This run uses the IHP SG13G2 PDK with a modified .lib file. The gates' delay, capacitance and power values were changed, so the results differ from those of the original IHP SG13G2. The other PDK files (.lef, .gds, wire RC) are unchanged.

<file path="src/rtl/plane_game_pkg.sv">
// Shared types and screen constants for the plane, enemy, boss and bullet stages.
package plane_game_pkg;

  localparam int SCREEN_W = 640;
  localparam int SCREEN_H = 480;
  localparam int PLANE_W  = 48;

  typedef logic [9:0]  coord_t;
  typedef logic [11:0] rgb_t;

  // Row just above an object of height h at row py, clamped to the screen top.
  function automatic coord_t row_above(input coord_t py, input coord_t h);
    if (py < h) return '0;
    return py - h;
  endfunction

endpackage

</file>
<file path="src/rtl/bullet_slot.sv">
// One bullet slot: valid/position registers, upward move with top-of-screen
// retirement, and the 11-bit pixel coverage compare.
module bullet_slot
  import plane_game_pkg::*;
#(
  parameter int BULLET_W = 4,
  parameter int BULLET_H = 10,
  parameter int SPEED    = 4
) (
  input  logic   clk,
  input  logic   rst,
  input  logic   move_tick,
  input  logic   kill,
  input  logic   spawn,
  input  coord_t spawn_x,
  input  coord_t spawn_y,
  input  coord_t x,
  input  coord_t y,
  output logic   valid,
  output logic   retiring,
  output logic   hit
);

  logic   valid_reg;
  coord_t bx_reg;
  coord_t by_reg;

  assign valid    = valid_reg;
  assign retiring = valid_reg && (by_reg < coord_t'(SPEED));

  // Widened compare so a bullet at the right/bottom edge cannot wrap to 0.
  logic [10:0] x_ext, y_ext, bx_ext, by_ext;
  assign x_ext  = {1'b0, x};
  assign y_ext  = {1'b0, y};
  assign bx_ext = {1'b0, bx_reg};
  assign by_ext = {1'b0, by_reg};

  assign hit = valid_reg
            && (x_ext >= bx_ext) && (x_ext < bx_ext + 11'(BULLET_W))
            && (y_ext >= by_ext) && (y_ext < by_ext + 11'(BULLET_H));

  always_ff @(posedge clk) begin
    if (rst) begin
      valid_reg <= 1'b0;
      bx_reg    <= '0;
      by_reg    <= '0;
    end else if (kill) begin
      valid_reg <= 1'b0;
    end else if (move_tick) begin
      if (spawn) begin
        valid_reg <= 1'b1;
        bx_reg    <= spawn_x;
        by_reg    <= spawn_y;
      end else if (retiring) begin
        valid_reg <= 1'b0;
      end else if (valid_reg) begin
        by_reg <= by_reg - coord_t'(SPEED);
      end
    end
  end

endmodule

</file>
<file path="src/rtl/bullet_pool.sv">
// Player bullet pool: N_SLOTS bullet_slot instances, free-slot allocation, shot
// cooldown and registered pixel query. Define BULLET_DOUBLE_SHOT_EN for twin shots.
module bullet_pool
  import plane_game_pkg::*;
#(
  parameter int   N_SLOTS    = 8,
  parameter int   BULLET_W   = 4,
  parameter int   BULLET_H   = 10,
  parameter int   SPEED      = 4,
  parameter int   COOLDOWN   = 8,
  parameter rgb_t BULLET_RGB = 12'hFF0
) (
  input  logic               clk,
  input  logic               rst,
  input  logic               move_tick,
  input  logic               fire,
  input  coord_t             plane_x,
  input  coord_t             plane_y,
  input  coord_t             x,
  input  coord_t             y,
  input  logic               kill_valid,
  input  logic [3:0]         kill_idx,
  output logic               bullet_en,
  output rgb_t               bullet_rgb,
  output logic [3:0]         hit_idx,
  output logic [N_SLOTS-1:0] live_mask
);

  localparam int CD_W = (COOLDOWN < 1) ? 1 : $clog2(COOLDOWN + 1);

  logic [N_SLOTS-1:0] valid_vec, retiring_vec, hit_vec, spawn_vec, free_vec;
  coord_t             slot_x [N_SLOTS];
  coord_t             centre_x, spawn_y;
  logic [CD_W-1:0]    cooldown_reg;

  assign centre_x  = plane_x + coord_t'(PLANE_W / 2 - BULLET_W / 2);
  assign spawn_y   = row_above(plane_y, coord_t'(BULLET_H));
  assign free_vec  = ~valid_vec | retiring_vec;
  assign live_mask = valid_vec;

  genvar gi;
  generate
    for (gi = 0; gi < N_SLOTS; gi++) begin : g_slot
      bullet_slot #(
        .BULLET_W(BULLET_W),
        .BULLET_H(BULLET_H),
        .SPEED   (SPEED)
      ) u_slot (
        .clk      (clk),
        .rst      (rst),
        .move_tick(move_tick),
        .kill     (kill_valid && (kill_idx == 4'(gi))),
        .spawn    (spawn_vec[gi]),
        .spawn_x  (slot_x[gi]),
        .spawn_y  (spawn_y),
        .x        (x),
        .y        (y),
        .valid    (valid_vec[gi]),
        .retiring (retiring_vec[gi]),
        .hit      (hit_vec[gi])
      );
    end
  endgenerate

  // Two lowest free slots, counting slots that retire on this tick as free.
  logic       first_found, second_found, accept;
  logic [3:0] first_idx, second_idx;

  always_comb begin
    first_found  = 1'b0;
    second_found = 1'b0;
    first_idx    = '0;
    second_idx   = '0;
    for (int i = 0; i < N_SLOTS; i++) begin
      if (free_vec[i]) begin
        if (!first_found) begin
          first_found = 1'b1;
          first_idx   = 4'(i);
        end else if (!second_found) begin
          second_found = 1'b1;
          second_idx   = 4'(i);
        end
      end
    end
  end

  assign accept = move_tick && fire && (cooldown_reg == '0) && first_found;

  always_comb begin
    spawn_vec = '0;
    for (int i = 0; i < N_SLOTS; i++) begin
      slot_x[i] = centre_x;
    end
    if (accept) begin
      for (int i = 0; i < N_SLOTS; i++) begin
`ifdef BULLET_DOUBLE_SHOT_EN
        if (second_found && (4'(i) == first_idx)) begin
          spawn_vec[i] = 1'b1;
          slot_x[i]    = plane_x + 10'd8;
        end else if (second_found && (4'(i) == second_idx)) begin
          spawn_vec[i] = 1'b1;
          slot_x[i]    = plane_x + coord_t'(PLANE_W - 8 - BULLET_W);
        end else if (!second_found && (4'(i) == first_idx)) begin
          spawn_vec[i] = 1'b1;
        end
`else
        if (4'(i) == first_idx) begin
          spawn_vec[i] = 1'b1;
        end
`endif
      end
    end
  end

  always_ff @(posedge clk) begin
    if (rst) begin
      cooldown_reg <= '0;
    end else if (accept) begin
      cooldown_reg <= CD_W'(COOLDOWN);
    end else if (move_tick && (cooldown_reg != '0)) begin
      cooldown_reg <= cooldown_reg - CD_W'(1);
    end
  end

  logic       hit_any;
  logic [3:0] hit_lowest;

  always_comb begin
    hit_any    = 1'b0;
    hit_lowest = '0;
    for (int i = N_SLOTS - 1; i >= 0; i--) begin
      if (hit_vec[i]) begin
        hit_any    = 1'b1;
        hit_lowest = 4'(i);
      end
    end
  end

  always_ff @(posedge clk) begin
    if (rst) begin
      bullet_en  <= 1'b0;
      bullet_rgb <= '0;
      hit_idx    <= '0;
    end else begin
      bullet_en  <= hit_any;
      bullet_rgb <= hit_any ? BULLET_RGB : rgb_t'(0);
      hit_idx    <= hit_lowest;
    end
  end

endmodule

</file>
<file path="config.mk">
export PLATFORM = ihp-sg13g2
export DESIGN_NAME = bullet_pool
export DESIGN_NICKNAME = d
export VERILOG_FILES = /design/src/rtl/plane_game_pkg.sv /design/src/rtl/bullet_slot.sv /design/src/rtl/bullet_pool.sv
export SDC_FILE = /design/constraint.sdc
export NUM_CORES = 1
export LEC_CHECK = 0
export ABC_CLOCK_PERIOD_IN_PS = 3700
export BUFFER_PORTS_ARGS = -buffer_cell sg13g2_buf_2
export CAP_MARGIN = 40
export CORE_UTILIZATION = 65
export CTS_CLUSTER_SIZE = 7
export DETAILED_ROUTE_END_ITERATION = 6
export LIB_FILES = /design/modified/sg13g2_stdcell_typ_1p20V_25C.lib
export PLACE_DENSITY = 0.83
export RECOVER_POWER = 25
export SLEW_MARGIN = 20
export SYNTH_ARGS = -nofsm -noshare
export SYNTH_HDL_FRONTEND = slang
export SYNTH_SLANG_ARGS = --single-unit
</file>
<file path="constraint.sdc">
create_clock -name clk -period 3.7 [get_ports clk]
set_input_delay 0.74 -clock clk [delete_from_list [all_inputs] [get_ports clk]]
set_output_delay 0.74 -clock clk [all_outputs]
set_load 0.03 [all_outputs]
</file>
<file path="ihp-sg13g2_excerpts/config.mk">
# Excerpt of ihp-sg13g2/config.mk
# The design's config.mk overrides what is set with ?=.
export DONT_USE_CELLS += \
sg13g2_lgcp_1 \
sg13g2_sighold \
sg13g2_slgcp_1 \
sg13g2_dfrbp_2
export CORE_MARGIN ?= 17.5
export PLACE_DENSITY ?= 0.65
export MIN_ROUTING_LAYER    ?= Metal2
export MAX_ROUTING_LAYER    ?= Metal5
</file>
<file path="ihp-sg13g2_excerpts/tech.lef">
# Excerpt of ihp-sg13g2/lef/sg13g2_tech.lef
LAYER Metal2
  TYPE ROUTING ;
  DIRECTION VERTICAL ;
  PITCH 0.48 ;
  WIDTH 0.20 ;
END Metal2
LAYER Metal3
  TYPE ROUTING ;
  DIRECTION HORIZONTAL ;
  PITCH 0.42 ;
  WIDTH 0.20 ;
END Metal3
LAYER Metal4
  TYPE ROUTING ;
  DIRECTION VERTICAL ;
  PITCH 0.48 ;
  WIDTH 0.20 ;
END Metal4
LAYER Metal5
  TYPE ROUTING ;
  DIRECTION HORIZONTAL ;
  PITCH 0.42 ;
  WIDTH 0.20 ;
END Metal5
# Excerpt of ihp-sg13g2/lef/sg13g2_stdcell.lef
SITE CoreSite
  CLASS CORE ;
  SIZE 0.48 BY 3.78 ;
END CoreSite
</file>
<file path="ihp-sg13g2_excerpts/setRC.tcl">
# Excerpt of ihp-sg13g2/setRC.tcl
# kohm/um and pF/um, for estimates until the routed wires are extracted.
set_layer_rc -layer Metal2 -resistance 2.53519E-03 -capacitance 1.69121E-04
set_layer_rc -layer Metal3 -resistance 1.54329E-03 -capacitance 1.82832E-04
set_layer_rc -layer Metal4 -resistance 6.31424E-04 -capacitance 1.66454E-04
set_layer_rc -layer Metal5 -resistance 6.84051E-04 -capacitance 8.57431E-05
set_wire_rc -signal -resistance 2.07259E-03 -capacitance 1.73072E-04
set_wire_rc -clock -resistance 2.48603E-03 -capacitance 1.44812E-04
</file>
<file path="ihp-sg13g2_excerpts/modified/cells.lib">
/* modified .lib (not the original values) */
/* Excerpt of the modified library that the flow read. It holds, for a selection of cell families,
   the type with the most total area after synthesis of run 1. It also covers part of the worst
   setup path after synthesis of run 1. Delay tables are given for some arcs of that path, cut to
   the rows and columns near its slews and loads. Of an arc's conditions, only those that set its
   delay on the path are kept. The other tables are samples, cut to their first index points.
   Everything else is left out. */
/* /design/modified/sg13g2_stdcell_typ_1p20V_25C.lib (modified) */
library (sg13g2_stdcell_typ_1p20V_25C) {
  delay_model : table_lookup;
  capacitive_load_unit (1,pf);
  leakage_power_unit : "1pW";
  time_unit : "1ns";
  voltage_unit : "1V";
  input_threshold_pct_fall : 50;
  input_threshold_pct_rise : 50;
  nom_voltage : 1.2;
  output_threshold_pct_fall : 50;
  output_threshold_pct_rise : 50;
  slew_lower_threshold_pct_fall : 20;
  slew_lower_threshold_pct_rise : 20;
  slew_upper_threshold_pct_fall : 80;
  slew_upper_threshold_pct_rise : 80;
  power_lut_template (POWER_7x7ds1) {
    variable_1 : input_transition_time;
    variable_2 : total_output_net_capacitance;
  }
  lu_table_template (TIMING_DELAY_7x7ds1) {
    variable_1 : input_net_transition;
    variable_2 : total_output_net_capacitance;
  }
  power_lut_template (passive_POWER_7x1ds1) {
    variable_1 : input_transition_time;
  }
  cell (sg13g2_a21oi_1) {
    area : 9.072;
    cell_leakage_power : 44.646;
    pin (Y) {
      direction : "output";
      function : "!((A1*A2)+B1)";
      max_capacitance : 0.3;
    }
    pin (A1) {
      direction : "input";
      capacitance : 0.00271253;
    }
    pin (A2) {
      direction : "input";
      capacitance : 0.00274454;
    }
    pin (B1) {
      direction : "input";
      capacitance : 0.00259046;
    }
  }
  cell (sg13g2_a21oi_2) {
    area : 14.5152;
    pin (Y) {
      direction : "output";
      function : "!((A1*A2)+B1)";
      max_capacitance : 0.6;
      timing () {
        related_pin : "A2";
        timing_sense : negative_unate;
        timing_type : combinational;
        cell_rise (TIMING_DELAY_7x7ds1) {
          index_1 ("0.0186, 0.0966");
          index_2 ("0.001, 0.0468, 0.078");
          values ( \
            "0.0372266, 0.135578, 0.201519", \
            "0.0573405, 0.159765, 0.225798" \
          );
        }
      }
    }
    pin (A1) {
      direction : "input";
      capacitance : 0.00523174;
    }
    pin (A2) {
      direction : "input";
      capacitance : 0.00547225;
    }
    pin (B1) {
      direction : "input";
      capacitance : 0.0050761;
    }
  }
  cell (sg13g2_and2_1) {
    area : 9.072;
    cell_leakage_power : 50.9157;
    pin (X) {
      direction : "output";
      function : "(A*B)";
      max_capacitance : 0.3;
      timing () {
        related_pin : "A";
        timing_sense : positive_unate;
        timing_type : combinational;
        cell_rise (TIMING_DELAY_7x7ds1) {
          index_1 ("0.0186, 0.0966, 0.174");
          index_2 ("0.001, 0.0234, 0.039");
          values ( \
            "0.0570158, 0.116171, 0.153755", \
            "0.084699, 0.144691, 0.18221", \
            "0.102865, 0.163568, 0.201281" \
          );
        }
      }
    }
    pin (A) {
      direction : "input";
      capacitance : 0.0022883;
    }
    pin (B) {
      direction : "input";
      capacitance : 0.00228251;
    }
  }
  cell (sg13g2_buf_1) {
    area : 7.2576;
    cell_leakage_power : 39.7141;
    pin (X) {
      direction : "output";
      function : "A";
      max_capacitance : 0.3;
    }
    pin (A) {
      direction : "input";
      capacitance : 0.00258026;
    }
  }
  cell (sg13g2_buf_2) {
    area : 9.072;
    pin (X) {
      direction : "output";
      function : "A";
      max_capacitance : 0.6;
      timing () {
        related_pin : "A";
        timing_sense : positive_unate;
        timing_type : combinational;
        cell_fall (TIMING_DELAY_7x7ds1) {
          index_1 ("0.0186, 0.0966");
          index_2 ("0.001, 0.0468");
          values ( \
            "0.0756991, 0.151984", \
            "0.120688, 0.198585" \
          );
        }
      }
    }
    pin (A) {
      direction : "input";
      capacitance : 0.00298596;
    }
  }
  cell (sg13g2_dfrbpq_1) {
    area : 48.9888;
    cell_leakage_power : 280.784;
    pin (Q) {
      direction : "output";
      function : "IQ";
      max_capacitance : 0.3;
      timing () {
        related_pin : "CLK";
        timing_sense : non_unate;
        timing_type : rising_edge;
        cell_rise (TIMING_DELAY_7x7ds1) {
          index_1 ("0.0186, 0.0966");
          index_2 ("0.001, 0.0234, 0.039");
          values ( \
            "0.146933, 0.208263, 0.24898", \
            "0.18225, 0.24412, 0.284946" \
          );
        }
      }
    }
    pin (CLK) {
      direction : "input";
      capacitance : 0.00240962;
      internal_power () {
        rise_power (passive_POWER_7x1ds1) {
          index_1 ("0.0186, 0.0966, 0.174");
          values ( \
            "0.0128143, 0.0123662, 0.0123968" \
          );
        }
      }
    }
    pin (D) {
      direction : "input";
      capacitance : 0.00123507;
    }
    pin (RESET_B) {
      direction : "input";
      capacitance : 0.00442539;
    }
    ff (IQ,IQN) {
      clear : "RESET_B'";
      clocked_on : "CLK";
      next_state : "D";
    }
  }
  cell (sg13g2_inv_1) {
    area : 5.4432;
    cell_leakage_power : 34.6518;
    pin (Y) {
      direction : "output";
      function : "!(A)";
      max_capacitance : 0.3;
      timing () {
        related_pin : "A";
        timing_sense : negative_unate;
        timing_type : combinational;
        cell_rise (TIMING_DELAY_7x7ds1) {
          index_1 ("0.0186, 0.0966, 0.174");
          index_2 ("0.001, 0.0234");
          values ( \
            "0.0172743, 0.0713134", \
            "0.0334601, 0.106998", \
            "0.0415458, 0.135265" \
          );
        }
      }
    }
    pin (A) {
      direction : "input";
      capacitance : 0.0025807;
    }
  }
  cell (sg13g2_mux2_1) {
    area : 18.144;
    cell_leakage_power : 140.413;
    pin (X) {
      direction : "output";
      function : "(!S*A0)+(S*A1)";
      max_capacitance : 0.3;
      timing () {
        related_pin : "A0";
        timing_sense : positive_unate;
        timing_type : combinational;
        cell_rise (TIMING_DELAY_7x7ds1) {
          index_1 ("0.0186, 0.0966, 0.174");
          index_2 ("0.001, 0.0234");
          values ( \
            "0.0575442, 0.108982", \
            "0.0834113, 0.135091", \
            "0.101014, 0.153344" \
          );
        }
      }
    }
    pin (A0) {
      direction : "input";
      capacitance : 0.0025303;
    }
    pin (A1) {
      direction : "input";
      capacitance : 0.002625;
    }
    pin (S) {
      direction : "input";
      capacitance : 0.00459578;
    }
  }
  cell (sg13g2_nand2_1) {
    area : 7.2576;
    cell_leakage_power : 63.3716;
    pin (Y) {
      direction : "output";
      function : "!(A*B)";
      max_capacitance : 0.3;
      internal_power () {
        related_pin : "B";
        rise_power (POWER_7x7ds1) {
          index_1 ("0.0186, 0.0966");
          index_2 ("0.001, 0.0234");
          values ( \
            "0.00174552, 0.00187754", \
            "0.00160901, 0.00175573" \
          );
        }
      }
    }
    pin (A) {
      direction : "input";
      capacitance : 0.0031168;
    }
    pin (B) {
      direction : "input";
      capacitance : 0.00321637;
    }
  }
  cell (sg13g2_nand3_1) {
    area : 9.072;
    pin (Y) {
      direction : "output";
      function : "!(A*B*C)";
      max_capacitance : 0.3;
      timing () {
        related_pin : "B";
        timing_sense : negative_unate;
        timing_type : combinational;
        cell_fall (TIMING_DELAY_7x7ds1) {
          index_1 ("0.0186, 0.0966, 0.174");
          index_2 ("0.001, 0.0234");
          values ( \
            "0.0426518, 0.150914", \
            "0.0634407, 0.178452", \
            "0.0771495, 0.203689" \
          );
        }
      }
    }
    pin (A) {
      direction : "input";
      capacitance : 0.00311015;
    }
    pin (B) {
      direction : "input";
      capacitance : 0.00325025;
    }
    pin (C) {
      direction : "input";
      capacitance : 0.0032175;
    }
  }
  cell (sg13g2_nor2_1) {
    area : 7.2576;
    cell_leakage_power : 29.8525;
    pin (Y) {
      direction : "output";
      function : "!(A+B)";
      max_capacitance : 0.3;
      timing () {
        related_pin : "B";
        timing_sense : negative_unate;
        timing_type : combinational;
        cell_fall (TIMING_DELAY_7x7ds1) {
          index_1 ("0.0186, 0.0966");
          index_2 ("0.001, 0.0234");
          values ( \
            "0.0184285, 0.0619421", \
            "0.0362851, 0.100616" \
          );
        }
      }
    }
    pin (A) {
      direction : "input";
      capacitance : 0.0031319;
    }
    pin (B) {
      direction : "input";
      capacitance : 0.00300663;
    }
  }
  cell (sg13g2_o21ai_1) {
    area : 9.072;
    cell_leakage_power : 91.1808;
    pin (Y) {
      direction : "output";
      function : "!((A1+A2)*B1)";
      max_capacitance : 0.3;
      timing () {
        related_pin : "B1";
        timing_sense : negative_unate;
        timing_type : combinational;
        when : "(!A1 * A2)";
        cell_fall (TIMING_DELAY_7x7ds1) {
          index_1 ("0.0186, 0.0966");
          index_2 ("0.001, 0.0234");
          values ( \
            "0.0210674, 0.0865405", \
            "0.0354099, 0.113784" \
          );
        }
      }
      internal_power () {
        related_pin : "B1";
        rise_power (POWER_7x7ds1) {
          index_1 ("0.0186, 0.0966");
          index_2 ("0.001, 0.0234");
          values ( \
            "0.00276182, 0.00359934", \
            "0.00251171, 0.00321443" \
          );
        }
      }
    }
    pin (A1) {
      direction : "input";
      capacitance : 0.00300068;
    }
    pin (A2) {
      direction : "input";
      capacitance : 0.00297313;
    }
    pin (B1) {
      direction : "input";
      capacitance : 0.00285657;
    }
  }
  cell (sg13g2_or2_1) {
    area : 9.072;
    cell_leakage_power : 43.6601;
    pin (X) {
      direction : "output";
      function : "(A+B)";
      max_capacitance : 0.3;
    }
    pin (A) {
      direction : "input";
      capacitance : 0.00269094;
    }
    pin (B) {
      direction : "input";
      capacitance : 0.00250386;
    }
  }
  cell (sg13g2_or2_2) {
    area : 10.8864;
    pin (X) {
      direction : "output";
      function : "(A+B)";
      max_capacitance : 0.6;
      timing () {
        related_pin : "B";
        timing_sense : positive_unate;
        timing_type : combinational;
        cell_fall (TIMING_DELAY_7x7ds1) {
          index_1 ("0.0186, 0.0966");
          index_2 ("0.001, 0.0468, 0.078");
          values ( \
            "0.139357, 0.235195, 0.280982", \
            "0.181242, 0.277379, 0.323544" \
          );
        }
      }
    }
    pin (A) {
      direction : "input";
      capacitance : 0.00267714;
    }
    pin (B) {
      direction : "input";
      capacitance : 0.00248916;
    }
  }
  cell (sg13g2_tiehi) {
    area : 7.2576;
    cell_leakage_power : 26.7104;
    pin (L_HI) {
      direction : "output";
      function : "1";
    }
  }
  cell (sg13g2_xnor2_1) {
    area : 14.5152;
    cell_leakage_power : 81.8021;
    pin (Y) {
      direction : "output";
      function : "!(A^B)";
      max_capacitance : 0.3;
      timing () {
        related_pin : "A";
        timing_sense : non_unate;
        timing_type : combinational;
        cell_rise (TIMING_DELAY_7x7ds1) {
          index_1 ("0.0186, 0.0966, 0.174");
          index_2 ("0.001, 0.0234, 0.039");
          values ( \
            "0.0533082, 0.182687, 0.27082", \
            "0.080299, 0.214211, 0.302701", \
            "0.0970663, 0.24144, 0.330694" \
          );
        }
      }
    }
    pin (A) {
      direction : "input";
      capacitance : 0.00550935;
    }
    pin (B) {
      direction : "input";
      capacitance : 0.00498654;
    }
  }
}
</file>
# results with the modified .lib
Yosys cells after proc, flatten, opt, wreduce, memory -nomap -nowiden. Index checks and enable logic that the tools add are counted.

Flip-flop bits (word level): 189. Bits in latches: 0. RAM bits: 0. Memory bits (read-only): 0. Input bits: 49. Output and inout port bits: 25. Logic and storage cells: 334. Memories: 0.

$add $sub $neg: 27. Multipliers: 0. Divide/modulo/power cells: 0. Order comparisons: 41. Eq/ne operators: 22. Shift operators: 0. Multiplexer cells: 92. Bitwise operators: 10. Reduce and logical (&&, ||, !) cells: 110.

Operator list (count): $mux W10 (26); $lt A10 B11 Y1 (16); $ge A10 B10 Y1 (16); $add A10 B3 Y11 const B (8); $add A10 B4 Y11 const B (8); $lt A10 B3 Y1 const B (8); $sub A10 B3 Y10 const B (8); $mux W4 (14); $logic_and A1 B1 Y1 (52); $mux W1 (44); $reduce_bool A2 Y1 (17); $reduce_and A4 Y1 (8); $reduce_and A3 Y1 (8); $reduce_or A2 Y1 (10); $eq A3 B4 Y1 const A (4); $eq A4 B3 Y1 const B (4); $ne A2 B2 Y1 const B (8); $reduce_and A2 Y1 (8); $logic_not A4 Y1 (3); $mux W12 (1); $mux W3 (4); $add A10 B5 Y10 const B (1); $lt A10 B4 Y1 const B (1); $sub A10 B4 Y10 const B (1); 14 further kinds (24).

Depth between registers and ports, before layout. Gate-level depths: netlist of run 1.

Depth in word-level cells: 23. Mapped depth: 20. Gate-level depth less buffers: 11.

By module. Synthesis of run 1 repeated with hierarchy kept, for this count alone.

Cells, all modules: 2424. Area, all modules: 29272.4 µm².

By module, submodules not included: bullet_slot at g_slot[0].u_slot ... (instances 7, cells an instance 284, area an instance 3439.8 µm², seq. area each 1028.8 µm²); bullet_slot at g_slot[7].u_slot (instances 1, cells an instance 286, area an instance 3474.0 µm², seq. area each 1028.8 µm²); bullet_pool (instances 1, cells an instance 150, area an instance 1720.1 µm², seq. area each 391.9 µm²).

Least setup slack after synthesis of run 1. OpenSTA, ideal clock, no wires.

Path type: input port to flip-flop. Start: input move_tick. End: register g_slot[7].u_slot.by_reg[5]. Library setup time: 0.116 ns. Arrival: 2.632 ns. Required time: 3.584 ns. Slack: 0.952 ns. Stages: 20. Path buffers: 9. Cells stage by stage: buf_8 -> nand2b_1 -> buf_4 -> nor2_2 -> nand3_1 -> buf_2 -> or2_1 -> buf_8 -> or3_1 -> buf_8 -> or2_2 -> buf_8 -> or2_1 -> buf_8 -> a21oi_2 -> buf_8 -> buf_16 -> o21ai_1 -> a22oi_1 -> nor2_1.

Word-level cells in the longest chain between the ends: 6. Elaborated cells on any way between the ends: 8. Those cells by class: eq/ne (1); mux (2); reduce/logical (5).

Ends and longest elaborated chain: from (decl) (line bullet_pool.sv:15) `input logic move_tick,`; $logic_and A1 B1 Y1 (3 in a row) (line bullet_pool.sv:87) `assign accept = move_tick && fire && (cooldown_reg == '0) && first_found;`; $mux W8 (line bullet_pool.sv:94) `if (accept) begin`; $ne A2 B2 Y1 (no source line) / $reduce_bool A2 Y1 (equally long branches); $reduce_and A4 Y1 (no source line); to (signal assigned) (line bullet_slot.sv:53) `by_reg <= spawn_y;`; to (signal assigned) (line bullet_slot.sv:57) `by_reg <= by_reg - coord_t'(SPEED);`; to (decl) (line bullet_slot.sv:26) `coord_t by_reg;`.

Several ways; a longest one is shown, not always the timed one. A chain may end at the register's enable or synchronous reset.

Worst setup path in the final report of run 1.
Start: register g_slot[0].u_slot.by_reg[7]. End: register g_slot[5].u_slot.by_reg[5].

Word-level cells in the longest chain between the ends: 23. Elaborated cells on any way between the ends: 33. Those cells by class: order compare (1); eq/ne (2); mux (25); bitwise (1); reduce/logical (4).

Ends and longest elaborated chain: from (decl) (line bullet_slot.sv:26); from (signal assigned) (line bullet_slot.sv:53); from (signal assigned) (line bullet_slot.sv:57); $lt A10 B3 Y1 * (line bullet_slot.sv:29) `assign retiring = valid_reg && (by_reg < coord_t'(SPEED));`; $logic_and A1 B1 Y1 * (line bullet_slot.sv:29); $or A8 B8 Y8 * (line bullet_pool.sv:38) `assign free_vec = ~valid_vec | retiring_vec;`; $mux W1 * (line bullet_pool.sv:75) `if (free_vec[i]) begin`; $mux W1 (line bullet_pool.sv:76) `if (!first_found) begin`; $mux W1 (line bullet_pool.sv:75); $mux W4 (line bullet_pool.sv:76); $mux W4 (line bullet_pool.sv:75); [... 7 more ...]; $mux W4 (line bullet_pool.sv:75); $mux W4 (line bullet_pool.sv:76); $mux W4 (line bullet_pool.sv:75); $eq A3 B4 Y1 (line bullet_pool.sv:107) `if (4'(i) == first_idx) begin`; $mux W1 (line bullet_pool.sv:107); $mux W8 * (line bullet_pool.sv:94); $ne A2 B2 Y1 (no source line) / $reduce_bool A2 Y1 (equally long branches); $reduce_and A4 Y1 (no source line); to (signal assigned) (line bullet_slot.sv:53); to (signal assigned) (line bullet_slot.sv:57); to (decl) (line bullet_slot.sv:26).

Mark *: on every way between the ends. The rest lies on a longest branch, timed or not.

Use of the excerpt's cells after synthesis of run 1.
Cells by type: dfrbpq_1 (count 176, area 8622.0 µm²); o21ai_1 (count 307, area 2785.1 µm²); nand2_1 (count 316, area 2293.4 µm²); buf_1 (count 311, area 2257.1 µm²); nor2_1 (count 305, area 2213.6 µm²); a21oi_1 (count 225, area 2041.2 µm²); inv_1 (count 114, area 620.5 µm²); nand3_1 (count 59, area 535.2 µm²); and2_1 (count 46, area 417.3 µm²); buf_2 (count 37, area 335.7 µm²); mux2_1 (count 14, area 254.0 µm²); xnor2_1 (count 17, area 246.8 µm²); or2_1 (count 26, area 235.9 µm²); a21oi_2 (count 1, area 14.5 µm²); or2_2 (count 1, area 10.9 µm²); tiehi (count 1, area 7.3 µm²); types not in the excerpt (23) (count 733, area 8554.3 µm²); all cells (count 2689, area 31444.8 µm²).

Worst setup path after synthesis of run 1, arc by arc. OpenSTA, ideal clock, no wires.

Path type: input port to flip-flop. Arrival at the input port: 0.7400 ns.

Arcs: buf_8 (arc A to X, edge in and out rise to rise, input slew 0.0000 ns, fanout 4, load capacitance 0.0118 pF, cell delay 0.0633 ns); nand2b_1 (arc B to Y, edge in and out rise to fall, input slew 0.0231 ns, fanout 1, load capacitance 0.0040 pF, cell delay 0.0417 ns); buf_4 (arc A to X, edge in and out fall to fall, input slew 0.0313 ns, fanout 5, load capacitance 0.0168 pF, cell delay 0.0986 ns); nor2_2 (arc B to Y, edge in and out fall to rise, input slew 0.0351 ns, fanout 3, load capacitance 0.0101 pF, cell delay 0.0540 ns); nand3_1 (arc B to Y, edge in and out rise to fall, input slew 0.0538 ns, fanout 1, load capacitance 0.0029 pF, cell delay 0.0616 ns); buf_2 (arc A to X, edge in and out fall to fall, input slew 0.0426 ns, fanout 6, load capacitance 0.0156 pF, cell delay 0.1141 ns); or2_1 (arc B to X, edge in and out fall to fall, input slew 0.0466 ns, fanout 1, load capacitance 0.0096 pF, cell delay 0.1494 ns); buf_8 (arc A to X, edge in and out fall to fall, input slew 0.0578 ns, fanout 7, load capacitance 0.0188 pF, cell delay 0.1092 ns); or3_1 (arc A to X, edge in and out fall to fall, input slew 0.0298 ns, fanout 1, load capacitance 0.0096 pF, cell delay 0.2020 ns); buf_8 (arc A to X, edge in and out fall to fall, input slew 0.0660 ns, fanout 6, load capacitance 0.0163 pF, cell delay 0.1129 ns); or2_2 (arc B to X, edge in and out fall to fall, input slew 0.0290 ns, fanout 1, load capacitance 0.0096 pF, cell delay 0.1629 ns); buf_8 (arc A to X, edge in and out fall to fall, input slew 0.0526 ns, fanout 5, load capacitance 0.0167 pF, cell delay 0.1052 ns); or2_1 (arc A to X, edge in and out fall to fall, input slew 0.0286 ns, fanout 1, load capacitance 0.0096 pF, cell delay 0.1480 ns); buf_8 (arc A to X, edge in and out fall to fall, input slew 0.0583 ns, fanout 4, load capacitance 0.0156 pF, cell delay 0.1081 ns); a21oi_2 (arc A2 to Y, edge in and out fall to rise, input slew 0.0283 ns, fanout 1, load capacitance 0.0099 pF, cell delay 0.0590 ns); buf_8 (arc A to X, edge in and out rise to rise, input slew 0.0504 ns, fanout 6, load capacitance 0.0344 pF, cell delay 0.1047 ns); buf_16 (arc A to X, edge in and out rise to rise, input slew 0.0395 ns, fanout 10, load capacitance 0.0282 pF, cell delay 0.0886 ns); o21ai_1 (arc B1 to Y, edge in and out rise to fall, input slew 0.0273 ns, fanout 1, load capacitance 0.0026 pF, cell delay 0.0275 ns); a22oi_1 (arc B1 to Y, edge in and out fall to rise, input slew 0.0332 ns, fanout 1, load capacitance 0.0031 pF, cell delay 0.0548 ns); nor2_1 (arc B to Y, edge in and out rise to fall, input slew 0.0498 ns, fanout 1, load capacitance 0.0012 pF, cell delay 0.0261 ns).

Arrival: 2.6319 ns. Required time: 3.5842 ns. Slack: 0.9522 ns.

# results with the modified .lib
==> results of run 1 <==
routing by layer:
metal	wire length (microns)	global-route usage, %	share of wire, %
Metal5	304	0.0532	0.40
Metal4	7990	1.71	11
Metal3	32900	23.2	44
Metal2	34200	36.5	45
how the worst min path moves through the flow:
stage	from	to	slack (ns)	cells past startpoint
floorplan	g_slot[0].u_slot.bx_reg[0]$_SDFFE_PP0P_	g_slot[0].u_slot.bx_reg[0]$_SDFFE_PP0P_	0.24	2
global placement	g_slot[2].u_slot.bx_reg[0]$_SDFFE_PP0P_	g_slot[2].u_slot.bx_reg[0]$_SDFFE_PP0P_	0.25	2
detailed placement	g_slot[5].u_slot.bx_reg[0]$_SDFFE_PP0P_	g_slot[5].u_slot.bx_reg[0]$_SDFFE_PP0P_	0.25	2
CTS	g_slot[3].u_slot.bx_reg[0]$_SDFFE_PP0P_	g_slot[3].u_slot.bx_reg[0]$_SDFFE_PP0P_	0.26	2
global route	g_slot[3].u_slot.bx_reg[0]$_SDFFE_PP0P_	g_slot[3].u_slot.bx_reg[0]$_SDFFE_PP0P_	0.27	2
finish	g_slot[5].u_slot.bx_reg[0]$_SDFFE_PP0P_	g_slot[5].u_slot.bx_reg[0]$_SDFFE_PP0P_	0.26	2
layout make-up:
class,instances,area share [%]
multi-input cells,2006,56.7
flip-flops and latches,176,26.0
repair buffers,284,6.49
clock buffers,65,4.89
tie cells,181,3.97
inverters,114,1.87
logic make-up after synthesis:
family / synth area share [%]
other cells: 0.0462
flops: 27.4
xor+xnor: 1.57
simple gates: 32.0
mux: 0.808
buf+inv: 12.8
compound gates: 25.4
worst max-delay path, delay by kind of cell (launching register included):
kind	cells	cell delay [ns]
flops	1	0.28
compound gates	3	0.51
simple gates	7	1.33
buf+inv	1	0.30
stage by stage:
stage	instance area [sq um]	power (W)
detailed placement	31500	0.00360
global route	33100	0.00596
global placement	31500	0.00358
CTS	33200	0.00579
finish	33100	0.00581
floorplan	32700	0.00347
synth_stat cells (33+ instances only):
master    instances
a21o_1           51
a21oi_1         225
a221oi_1         88
a22oi_1         111
and2_1           46
buf_1           311
buf_2            37
dfrbpq_1        176
inv_1           114
nand2_1         316
nand2b_1        122
nand3_1          59
nand4_1          33
nor2_1          305
nor2b_1          72
nor3_1           76
o21ai_1         307
power groups by stage:
| stage | registers (W) | clock network (W) | logic, W |
|---|---|---|---|
| global route | 0.00304 | 0.00232 | 0.000601 |
| detailed placement | 0.00307 | 0 | 0.000532 |
| CTS | 0.00304 | 0.00222 | 0.000536 |
| finish | 0.00304 | 0.00222 | 0.000551 |
| floorplan | 0.00306 | 0 | 0.000412 |
| global placement | 0.00307 | 0 | 0.000513 |
==> results.sh, run 1 <==
export IMPL_status="finished with violations"
export IMPL_violations="fanout limit"
export IMPL_wl_per_cell_microns=26.7
export IMPL_gp_congestion=0.566
export IMPL_synthCells=2689
export IMPL_final_cells=2826
export IMPL_p_sw_share_pct=18.4
export IMPL_drc_errors=0
export IMPL_floorplan_die_height_microns=255
export IMPL_synth_warnings=1
export IMPL_p_switching_w=0.00107
export IMPL_numClockSinks=176
export IMPL_grt_overflow_total=0
export IMPL_maxSlewViolCount=0
export IMPL_whs_ns=0.261
export IMPL_power_leakage_nw=489
export IMPL_coreArea_sq_mm=0.0473
export IMPL_taps=0
export IMPL_start_kind="flip-flop"
export IMPL_r2r_slack_ns=1.18
export IMPL_worst_r2r_path_depth=11
export IMPL_worstPathMaxFanout=8
export IMPL_insertion_delay_ns=0.53
export IMPL_worstMarginPinSlew_ns=0.617
export IMPL_postCtsSetupRepairBufs=0
export IMPL_yosysSeqAreaShare_pct=27.4
export IMPL_dpl_hpwl_microns=59400
export IMPL_cts_resized=0
export IMPL_tritoncts="done"
export IMPL_final_antenna_net_count=0
export IMPL_synth_top_area_share_pct=27.4
export IMPL_fin_nets=2861
export IMPL_maxCapViolCount=0
export IMPL_synth_seq_cells=176
export IMPL_grt_usage_pct=15.0
export IMPL_clkTransAtPathRegs_ns=0.04
export IMPL_antenna_found_initial=0
export IMPL_drv_fanout=1
export IMPL_syn_area_sq_mm=0.0314
export IMPL_crit_arrival_ns=2.94
export IMPL_synth_avg_cell_area_sq_um=11.7
export IMPL_crit_chain="or3_2 -> nor4_1 -> nand2b_1 -> or2_1 -> or3_1 -> or2_2 -> a221oi_1 -> buf_1 -> o21ai_1 -> a22oi_1 -> nor2_1"
export IMPL_wirelength_microns=75400
export IMPL_drive_above_1_share_pct=3.86
export IMPL_yosysTopAreaCell="dfrbpq_1"
export IMPL_worst_r2r_endpoint="g_slot[5].u_slot.by_reg[5]$_SDFFE_PP0P_"
export IMPL_die_w_microns=255
export IMPL_cts_root_buf="buf_8"
export IMPL_multiInputGateArea_sq_mm=0.0188
export IMPL_dieArea_sq_mm=0.0650
export IMPL_n_fill_cell=2436
export IMPL_first_pass_iters=5
export IMPL_fin_util_pct=70.1
export IMPL_r2r_start="g_slot[0].u_slot.by_reg[7]$_SDFFE_PP0P_"
export IMPL_seqCellArea_sq_mm=0.00862
export IMPL_post_route_min_period_ns=2.52
export IMPL_finalHoldViolCount=0
export IMPL_fin_skew_ns=0.0315
export IMPL_grt_max_degree=17
export IMPL_clockBufferDepth=3
export IMPL_rsz0062_at_grt="no"
export IMPL_p_int_w=0.00474
export IMPL_required_ns=4.12
export IMPL_via_per_inst=6.83
export IMPL_numPlacedInstances=2761
export IMPL_synthTopCellsByArea="dfrbpq_1 (27%), o21ai_1 (8.9%), nand2_1 (7.3%), buf_1 (7.2%), nor2_1 (7.0%)"
export IMPL_synth_distinct_cells=39
export IMPL_layout_common_cells="nand2_1 (316), o21ai_1 (307), nor2_1 (305)"
export IMPL_dr_first_iter_drc_count=1996
export IMPL_p_per_area_mw_per_mm2=175
export IMPL_critPathKind="reg2reg"
export IMPL_setup_tns_ns=0
export IMPL_hp_class="reg2reg"
export IMPL_finalCritPeriodShare_pct=68.2
export IMPL_dr_total_vias=19300
export IMPL_grt_pass1_vias=17400
export IMPL_floorplan_initialDensity_pct=66.5
export IMPL_diodes=0
export IMPL_cts_max_level=5
export IMPL_worstSetupEndpointType="flip-flop"
export IMPL_ys_flop_type="dfrbpq_1"
export IMPL_crit_start="g_slot[0].u_slot.by_reg[7]$_SDFFE_PP0P_"
export IMPL_max_slew_margin_pct=75.4
export IMPL_endpoint="g_slot[5].u_slot.by_reg[5]$_SDFFE_PP0P_"
export IMPL_setup_viol=0
export IMPL_critical_path_slowest_cell="a221oi_1"
export IMPL_dp_slack_ns=0.733
export IMPL_final_setup_worst_slack_ns=1.18
export IMPL_fp_row_count=57
export IMPL_io_pin_count=74
export IMPL_vdd_drop_max_uv=6780
export IMPL_numCtsBuffers=49
export IMPL_area_growth_synth_to_final_pct=5.29
export IMPL_layout_commonest_cell="nand2_1"
export IMPL_fmax_ghz=0.397
export IMPL_combPwrFrac_pct=9.5
export IMPL_power_clock_fraction_pct=38.2
export IMPL_cp_slowest_stage_delay_ns=0.38
export IMPL_grt_pass1_wl_microns=117000
export IMPL_port_buffers=68
export IMPL_pwr_share_seq_pct=52.3
export IMPL_hold_buffers=0
Note: power is estimated with default switching activity, not from simulation.
==> run 2: changes to the inputs <==
--- a/config.mk
+++ b/config.mk
@@ -5,14 +5,15 @@
 export SDC_FILE = /design/constraint.sdc
 export NUM_CORES = 1
 export LEC_CHECK = 0
-export ABC_CLOCK_PERIOD_IN_PS = 3700
+export ABC_AREA = 1
+export ABC_CLOCK_PERIOD_IN_PS = 2100
 export BUFFER_PORTS_ARGS = -buffer_cell sg13g2_buf_2
 export CAP_MARGIN = 40
-export CORE_UTILIZATION = 65
+export CORE_UTILIZATION = 58
 export CTS_CLUSTER_SIZE = 7
 export DETAILED_ROUTE_END_ITERATION = 6
 export LIB_FILES = /design/modified/sg13g2_stdcell_typ_1p20V_25C.lib
-export PLACE_DENSITY = 0.83
+export PLACE_DENSITY = 0.79
 export RECOVER_POWER = 25
 export SLEW_MARGIN = 20
 export SYNTH_ARGS = -nofsm -noshare
==> constraint.sdc (replaced) <==
create_clock -name clk -period 2.1 [get_ports clk]
set_input_delay 0.42 -clock clk [delete_from_list [all_inputs] [get_ports clk]]
set_output_delay 0.42 -clock clk [all_outputs]
set_load 0.03 [all_outputs]
# results with the modified .lib
==> results.sh, run 2 <==
export IMPL_status="finished with violations"
export IMPL_violations="fanout limit"
export IMPL_cts_max_level=5
export IMPL_layout_commonest_cell="a21oi_1"
export IMPL_numPlacedInstances=2552
export IMPL_p_switching_w=0.00189
export IMPL_synthTopCellsByArea="dfrbpq_1 (31%), a21oi_1 (12%), o21ai_1 (12%), nand2_1 (8.0%), nor2_1 (5.3%)"
export IMPL_crit_chain="nor2_1 -> nand3_1 -> nand3b_1 -> nand2b_1 -> nor2_2 -> nor2_2 -> inv_1 -> nor2_1 -> a21oi_2 -> nand2_2 -> inv_2 -> nand2_2 -> nor2_2 -> buf_8 -> buf_8 -> o21ai_1 -> a21oi_1"
export IMPL_p_per_area_mw_per_mm2=336
export IMPL_yosysMostFrequentCell="a21oi_1"
export IMPL_grt_usage_pct=14.0
export IMPL_grt_pass1_vias=15600
export IMPL_yosysSeqAreaShare_pct=31.0
export IMPL_fmax_ghz=0.507
export IMPL_numCtsBuffers=49
export IMPL_yosysTopAreaCell="dfrbpq_1"
export IMPL_hold_buffers=0
export IMPL_ys_flop_type="dfrbpq_1"
export IMPL_layout_common_cells="a21oi_1 (370), o21ai_1 (359), nand2_1 (306)"
export IMPL_numClockSinks=176
export IMPL_grt_pass1_wl_microns=106000
export IMPL_worstSetupEndpointType="flip-flop"
export IMPL_dieArea_sq_mm=0.0646
export IMPL_pwr_share_seq_pct=52.7
export IMPL_combPwrFrac_pct=8.9
export IMPL_final_setup_worst_slack_ns=0.128
export IMPL_syn_area_sq_mm=0.0279
export IMPL_finalCritPeriodShare_pct=93.9
export IMPL_fin_skew_ns=0.00794
export IMPL_vdd_drop_max_uv=11000
export IMPL_wirelength_microns=69400
export IMPL_tritoncts="done"
export IMPL_crit_arrival_ns=2.36
export IMPL_rsz0062_at_grt="no"
export IMPL_area_growth_synth_to_final_pct=9.54
export IMPL_power_clock_fraction_pct=38.4
export IMPL_max_slew_margin_pct=78.9
export IMPL_wl_per_cell_microns=26.4
export IMPL_die_w_microns=254
export IMPL_critical_path_slowest_cell="dfrbpq_1"
export IMPL_synthCells=2372
export IMPL_dp_slack_ns=0.128
export IMPL_dpl_hpwl_microns=54700
export IMPL_floorplan_die_height_microns=254
export IMPL_crit_top_cell="nor2_2"
export IMPL_setup_tns_ns=0
export IMPL_synth_top_cells_by_count="a21oi_1 (370), o21ai_1 (359), nand2_1 (306), inv_1 (261), nor2_1 (204)"
export IMPL_synth_warnings=1
export IMPL_dr_first_iter_drc_count=1483
export IMPL_fin_nets=2660
export IMPL_clkTransAtPathRegs_ns=0.04
export IMPL_cts_root_buf="buf_8"
export IMPL_synth_seq_cells=176
export IMPL_multiInputGateArea_sq_mm=0.0152
export IMPL_gp_congestion=0.526
export IMPL_post_route_min_period_ns=1.97
export IMPL_dr_total_vias=16800
export IMPL_critPathKind="reg2reg"
export IMPL_final_antenna_net_count=0
export IMPL_setup_viol=0
export IMPL_maxCapViolCount=0
export IMPL_cp_slowest_stage_delay_ns=0.21
export IMPL_required_ns=2.49
export IMPL_worstPathMaxFanout=8
export IMPL_taps=0
export IMPL_synth_avg_cell_area_sq_um=11.7
export IMPL_fin_util_pct=64.8
export IMPL_finalHoldViolCount=0
export IMPL_synth_distinct_cells=36
export IMPL_synth_top_area_share_pct=31.0
export IMPL_via_per_inst=6.41
export IMPL_maxSlewViolCount=0
export IMPL_start_kind="flip-flop"
export IMPL_antenna_found_initial=0
export IMPL_first_pass_iters=5
export IMPL_drc_errors=0
export IMPL_port_buffers=68
export IMPL_seqCellArea_sq_mm=0.00862
export IMPL_clockBufferDepth=3
export IMPL_power_leakage_nw=552
export IMPL_grt_max_degree=17
export IMPL_drive_above_1_share_pct=8.23
export IMPL_insertion_delay_ns=0.51
export IMPL_n_fill_cell=2609
export IMPL_p_int_w=0.00836
export IMPL_diodes=0
export IMPL_p_sw_share_pct=18.4
export IMPL_floorplan_initialDensity_pct=59.2
export IMPL_coreArea_sq_mm=0.0471
export IMPL_final_cells=2625
export IMPL_whs_ns=0.174
export IMPL_drv_fanout=1
export IMPL_grt_overflow_total=0
export IMPL_fp_row_count=57
export IMPL_io_pin_count=74
export IMPL_hp_class="in2reg"
export IMPL_worstMarginPinSlew_ns=0.528
## run 2: cell count changes after synthesis, sizes merged, moves of 36 or more
cell and delta:
inv +162, a21oi +154, buf -152, nand2b -85
a221oi -79, nor2 -69, nor3 -52, o21ai +52
xnor2 +50, a21o -41, nor2b -40, and2 -36
## run 2: power groups by stage
stage / clock network, W / registers, W / logic (W)
2_1_floorplan: 0 / 0.00543 / 0.000660
3_3_place_gp: 0 / 0.00546 / 0.000858
3_5_place_dp: 0 / 0.00546 / 0.000879
4_1_cts: 0.00393 / 0.00540 / 0.000885
5_1_grt: 0.00408 / 0.00540 / 0.00100
6_report: 0.00393 / 0.00540 / 0.000913
## run 2: worst max-delay path, delay by kind of cell (launching register included)
family          cells  cell delay (ns)
buf+inv             4             0.35
simple gates       10             1.12
compound gates      3             0.14
flops               1             0.21
## run 2: what timing repair did
| action | CTS | global route |
|---|---|---|
| setup buffers | 0 | 8 |
| gates resized for setup | 0 | 6 |
| setup endpoints to repair | 0 | 26 |
## run 2: worst paths after layout
check / start / endpoint / slack, ns / cells past startpoint
setup / recovery: g_slot[0].u_slot.by_reg[3]$_SDFFE_PP0P_ / g_slot[6].u_slot.bx_reg[4]$_SDFFE_PP0P_ / 0.13 / 17
hold / removal: rst / g_slot[2].u_slot.valid$_SDFFE_PP0P_ / 0.17 / 2
setup reg to reg: g_slot[0].u_slot.by_reg[3]$_SDFFE_PP0P_ / g_slot[6].u_slot.bx_reg[4]$_SDFFE_PP0P_ / 0.13 / 17
hold reg to reg: g_slot[2].u_slot.by_reg[0]$_SDFFE_PP0P_ / g_slot[2].u_slot.by_reg[0]$_SDFFE_PP0P_ / 0.27 / 2
## run 2: cell type report
type / instances / area share, %
Tie cell: 181 / 4.31
Sequential cell: 176 / 28.3
Multi-Input combinational cell: 1679 / 50.0
Inverter: 276 / 5.10
Clock buffer: 65 / 5.31
Timing Repair Buffer: 248 / 7.07
## run 2: through the flow
step | area (sq um) | power (W)
finish | 30500 | 0.0103
global route | 30500 | 0.0105
CTS | 30400 | 0.0102
detailed placement | 28800 | 0.00634
global placement | 28800 | 0.00632
floorplan | 29200 | 0.00609
## run 2: cells by family after synthesis
logic type | Yosys count | share of synthesized area, %
simple gates | 757 | 22.1
buf+inv | 515 | 14.3
xor+xnor | 77 | 4.01
compound gates | 845 | 28.6
flops | 176 | 31.0
other cells | 2 | 0.0521
## run 2: layer usage
metal,track usage (%),vias up,wire (microns)
Metal1,-,8230,-
Metal2,35.0,7643,33400
Metal3,21.1,941,29300
Metal4,1.34,23,6600
Metal5,0,-,160
==> run 3: changes to the inputs <==
--- a/config.mk
+++ b/config.mk
@@ -6,14 +6,14 @@
 export NUM_CORES = 1
 export LEC_CHECK = 0
 export ABC_AREA = 1
-export ABC_CLOCK_PERIOD_IN_PS = 2100
+export ABC_CLOCK_PERIOD_IN_PS = 1840
 export BUFFER_PORTS_ARGS = -buffer_cell sg13g2_buf_2
 export CAP_MARGIN = 40
-export CORE_UTILIZATION = 58
+export CORE_UTILIZATION = 64
 export CTS_CLUSTER_SIZE = 7
 export DETAILED_ROUTE_END_ITERATION = 6
 export LIB_FILES = /design/modified/sg13g2_stdcell_typ_1p20V_25C.lib
-export PLACE_DENSITY = 0.79
+export PLACE_DENSITY = 0.83
 export RECOVER_POWER = 25
 export SLEW_MARGIN = 20
 export SYNTH_ARGS = -nofsm -noshare
==> constraint.sdc (replaced) <==
create_clock -name clk -period 1.84 [get_ports clk]
set_input_delay 0.368 -clock clk [delete_from_list [all_inputs] [get_ports clk]]
set_output_delay 0.368 -clock clk [all_outputs]
set_load 0.03 [all_outputs]
# results with the modified .lib
==> results.sh, run 3 (synthesized netlist as in run 2, its figures left out) <==
export IMPL_power_leakage_nw=403
export IMPL_finalCritPeriodShare_pct=105
export IMPL_dpl_hpwl_microns=56100
export IMPL_clkTransAtPathRegs_ns=0.04
export IMPL_clockBufferDepth=3
export IMPL_status="finished with violations"
export IMPL_fin_nets=2773
export IMPL_crit_top_cell="nor2_2"
export IMPL_worstMarginPinSlew_ns=0.478
export IMPL_gp_congestion=0.527
export IMPL_critPathKind="reg2reg"
export IMPL_vdd_drop_max_uv=9870
export IMPL_r2r_slack_ns=-0.1
export IMPL_grt_max_degree=17
export IMPL_numPlacedInstances=2619
export IMPL_grt_pass1_wl_microns=108000
export IMPL_start_kind="flip-flop"
export IMPL_diodes=0
export IMPL_crit_start="g_slot[7].u_slot.by_reg[3]$_SDFFE_PP0P_"
export IMPL_crit_chain="nor2_2 -> nand3_1 -> nand2b_2 -> nor2_2 -> nand2_2 -> o21ai_1 -> nor2b_2 -> a21oi_2 -> buf_1 -> a21oi_2 -> nor2_2 -> nand2_2 -> nor2_2 -> buf_8 -> inv_1 -> o21ai_1 -> a21oi_1"
export IMPL_hp_start="rst"
export IMPL_multiInputGateArea_sq_mm=0.0153
export IMPL_fmax_ghz=0.516
export IMPL_grt_busiest_layer="Metal2"
export IMPL_cts_max_level=5
export IMPL_area_growth_synth_to_final_pct=15.1
export IMPL_final_cells=2738
export IMPL_port_buffers=68
export IMPL_gr_usage_metal3_pct=25.0
export IMPL_wl_per_cell_microns=26.6
export IMPL_gr_usage_metal2_pct=38.0
export IMPL_final_antenna_net_count=0
export IMPL_max_slew_margin_pct=80.9
export IMPL_maxCapViolCount=0
export IMPL_first_pass_iters=7
export IMPL_power_w=0.0118
export IMPL_drive_above_1_share_pct=11.4
export IMPL_worst_r2r_path_depth=17
export IMPL_coreArea_sq_mm=0.0425
export IMPL_grt_pass1_vias=15600
export IMPL_fin_skew_ns=0.00993
export IMPL_antenna_found_initial=0
export IMPL_worstSetupEndpointType="flip-flop"
export IMPL_violations="fanout limit, setup timing"
export IMPL_globalRoutemetal4Util_pct=0.616
export IMPL_drv_fanout=1
export IMPL_taps=0
export IMPL_final_setup_worst_slack_ns=-0.0966
export IMPL_n_fill_cell=2020
export IMPL_grt_usage_pct=15.6
export IMPL_fp_row_count=54
export IMPL_dr_total_vias=17700
export IMPL_dieArea_sq_mm=0.0593
export IMPL_setup_viol=54
export IMPL_crit_arrival_ns=2.33
export IMPL_whs_ns=0.0662
export IMPL_numCtsBuffers=49
export IMPL_die_w_microns=244
export IMPL_finalHoldViolCount=0
export IMPL_tritoncts="done"
export IMPL_hold_buffers=0
export IMPL_fin_util_pct=75.4
export IMPL_p_per_area_mw_per_mm2=367
export IMPL_drc_errors=0
export IMPL_seqCellArea_sq_mm=0.00863
export IMPL_numClockSinks=176
export IMPL_grt_overflow_total=0
export IMPL_dp_slack_ns=-0.00578
export IMPL_hp_class="in2reg"
export IMPL_maxSlewViolCount=0
export IMPL_floorplan_initialDensity_pct=65.5
export IMPL_dr_first_iter_drc_count=1962
export IMPL_worst_r2r_endpoint="g_slot[2].u_slot.by_reg[1]$_SDFFE_PP0P_"
export IMPL_layout_commonest_cell="a21oi_1"
export IMPL_cp_slowest_stage_delay_ns=0.20
export IMPL_io_pin_count=74
export IMPL_rsz0062_at_grt="yes"
export IMPL_post_route_min_period_ns=1.94
export IMPL_floorplan_die_height_microns=244
export IMPL_min_to="bullet_rgb[10]$_SDFF_PP0_"
export IMPL_required_ns=2.24
export IMPL_layout_common_cells="a21oi_1 (364), o21ai_1 (359), nand2_1 (298)"
export IMPL_critical_path_slowest_cell="dfrbpq_2"
export IMPL_via_per_inst=6.47
export IMPL_worstPathMaxFanout=6
export IMPL_cts_root_buf="buf_8"
export IMPL_hold_depth=2
export IMPL_insertion_delay_ns=0.51
export IMPL_r2r_start="g_slot[7].u_slot.by_reg[3]$_SDFFE_PP0P_"
export IMPL_wirelength_microns=72900
## run 3: changes by cell type in the layout (fill, tap and decap cells not counted), moves of 6 or more
cell     before  now
buf_1       179  227
buf_8        45   77
buf_2        68   99
nand2_1     306  298
nand2_2      17   25
nor2_1      204  196
nor2_2       34   42
a21oi_1     370  364
a21oi_2      10   16
## run 3: worst max-delay path by stage
stage | to | slack, ns | cells after the start
floorplan | g_slot[7].u_slot.by_reg[3]$_SDFFE_PP0P_ | 0.17 | 22
global placement | g_slot[1].u_slot.bx_reg[4]$_SDFFE_PP0P_ | 0.05 | 17
detailed placement | g_slot[1].u_slot.bx_reg[2]$_SDFFE_PP0P_ | -0.006 | 17
CTS | g_slot[6].u_slot.by_reg[5]$_SDFFE_PP0P_ | 0.003 | 18
global route | g_slot[7].u_slot.by_reg[4]$_SDFFE_PP0P_ | -0.15 | 19
finish | g_slot[2].u_slot.by_reg[1]$_SDFFE_PP0P_ | -0.1 | 17
## run 3: final cells by class
class                           instances  share of cell area (%)
Timing Repair Buffer                  361                    11.1
Tie cell                              181                    4.10
Clock buffer                           65                    5.06
Sequential cell                       176                    26.9
Multi-Input combinational cell       1679                    47.9
Inverter                              276                    4.90
## run 3: metrics by stage
step	instance area (sq um)	setup TNS, ns
global placement	29600	0
global route	32000	-5.61
floorplan	29200	0
finish	32000	-1.46
detailed placement	29600	-0.00578
CTS	31200	0
## run 3: report_power, final
part | total, W | internal [W] | switching [W]
sequential | 0.00616 | 0.00611 | 0.0000515
combinational | 0.00114 | 0.000417 | 0.000719
clock | 0.00445 | 0.00307 | 0.00138
total | 0.0118 | 0.00960 | 0.00215
## run 3: metal layers
metal,wire length [microns],vias to the layer above
Metal1,-,8465
Metal2,32400,7921
Metal3,31900,1277
Metal4,8210,43
Metal5,378,-
## run 3: timing repair
action	4_1_cts	5_1_grt
endpoints found under the setup margin	2	131
pin swaps	0	23
gates resized for setup	1	87
gates cloned	0	0
setup buffers	0	55
## run 3: critical path: cells and delay by family (launching register included)
kind                   cells  cell delay, ns
and+or+nand+nor            9            0.86
DFF                        1            0.20
AOI/OAI and AO/OA          5            0.41
buffers and inverters      3            0.36
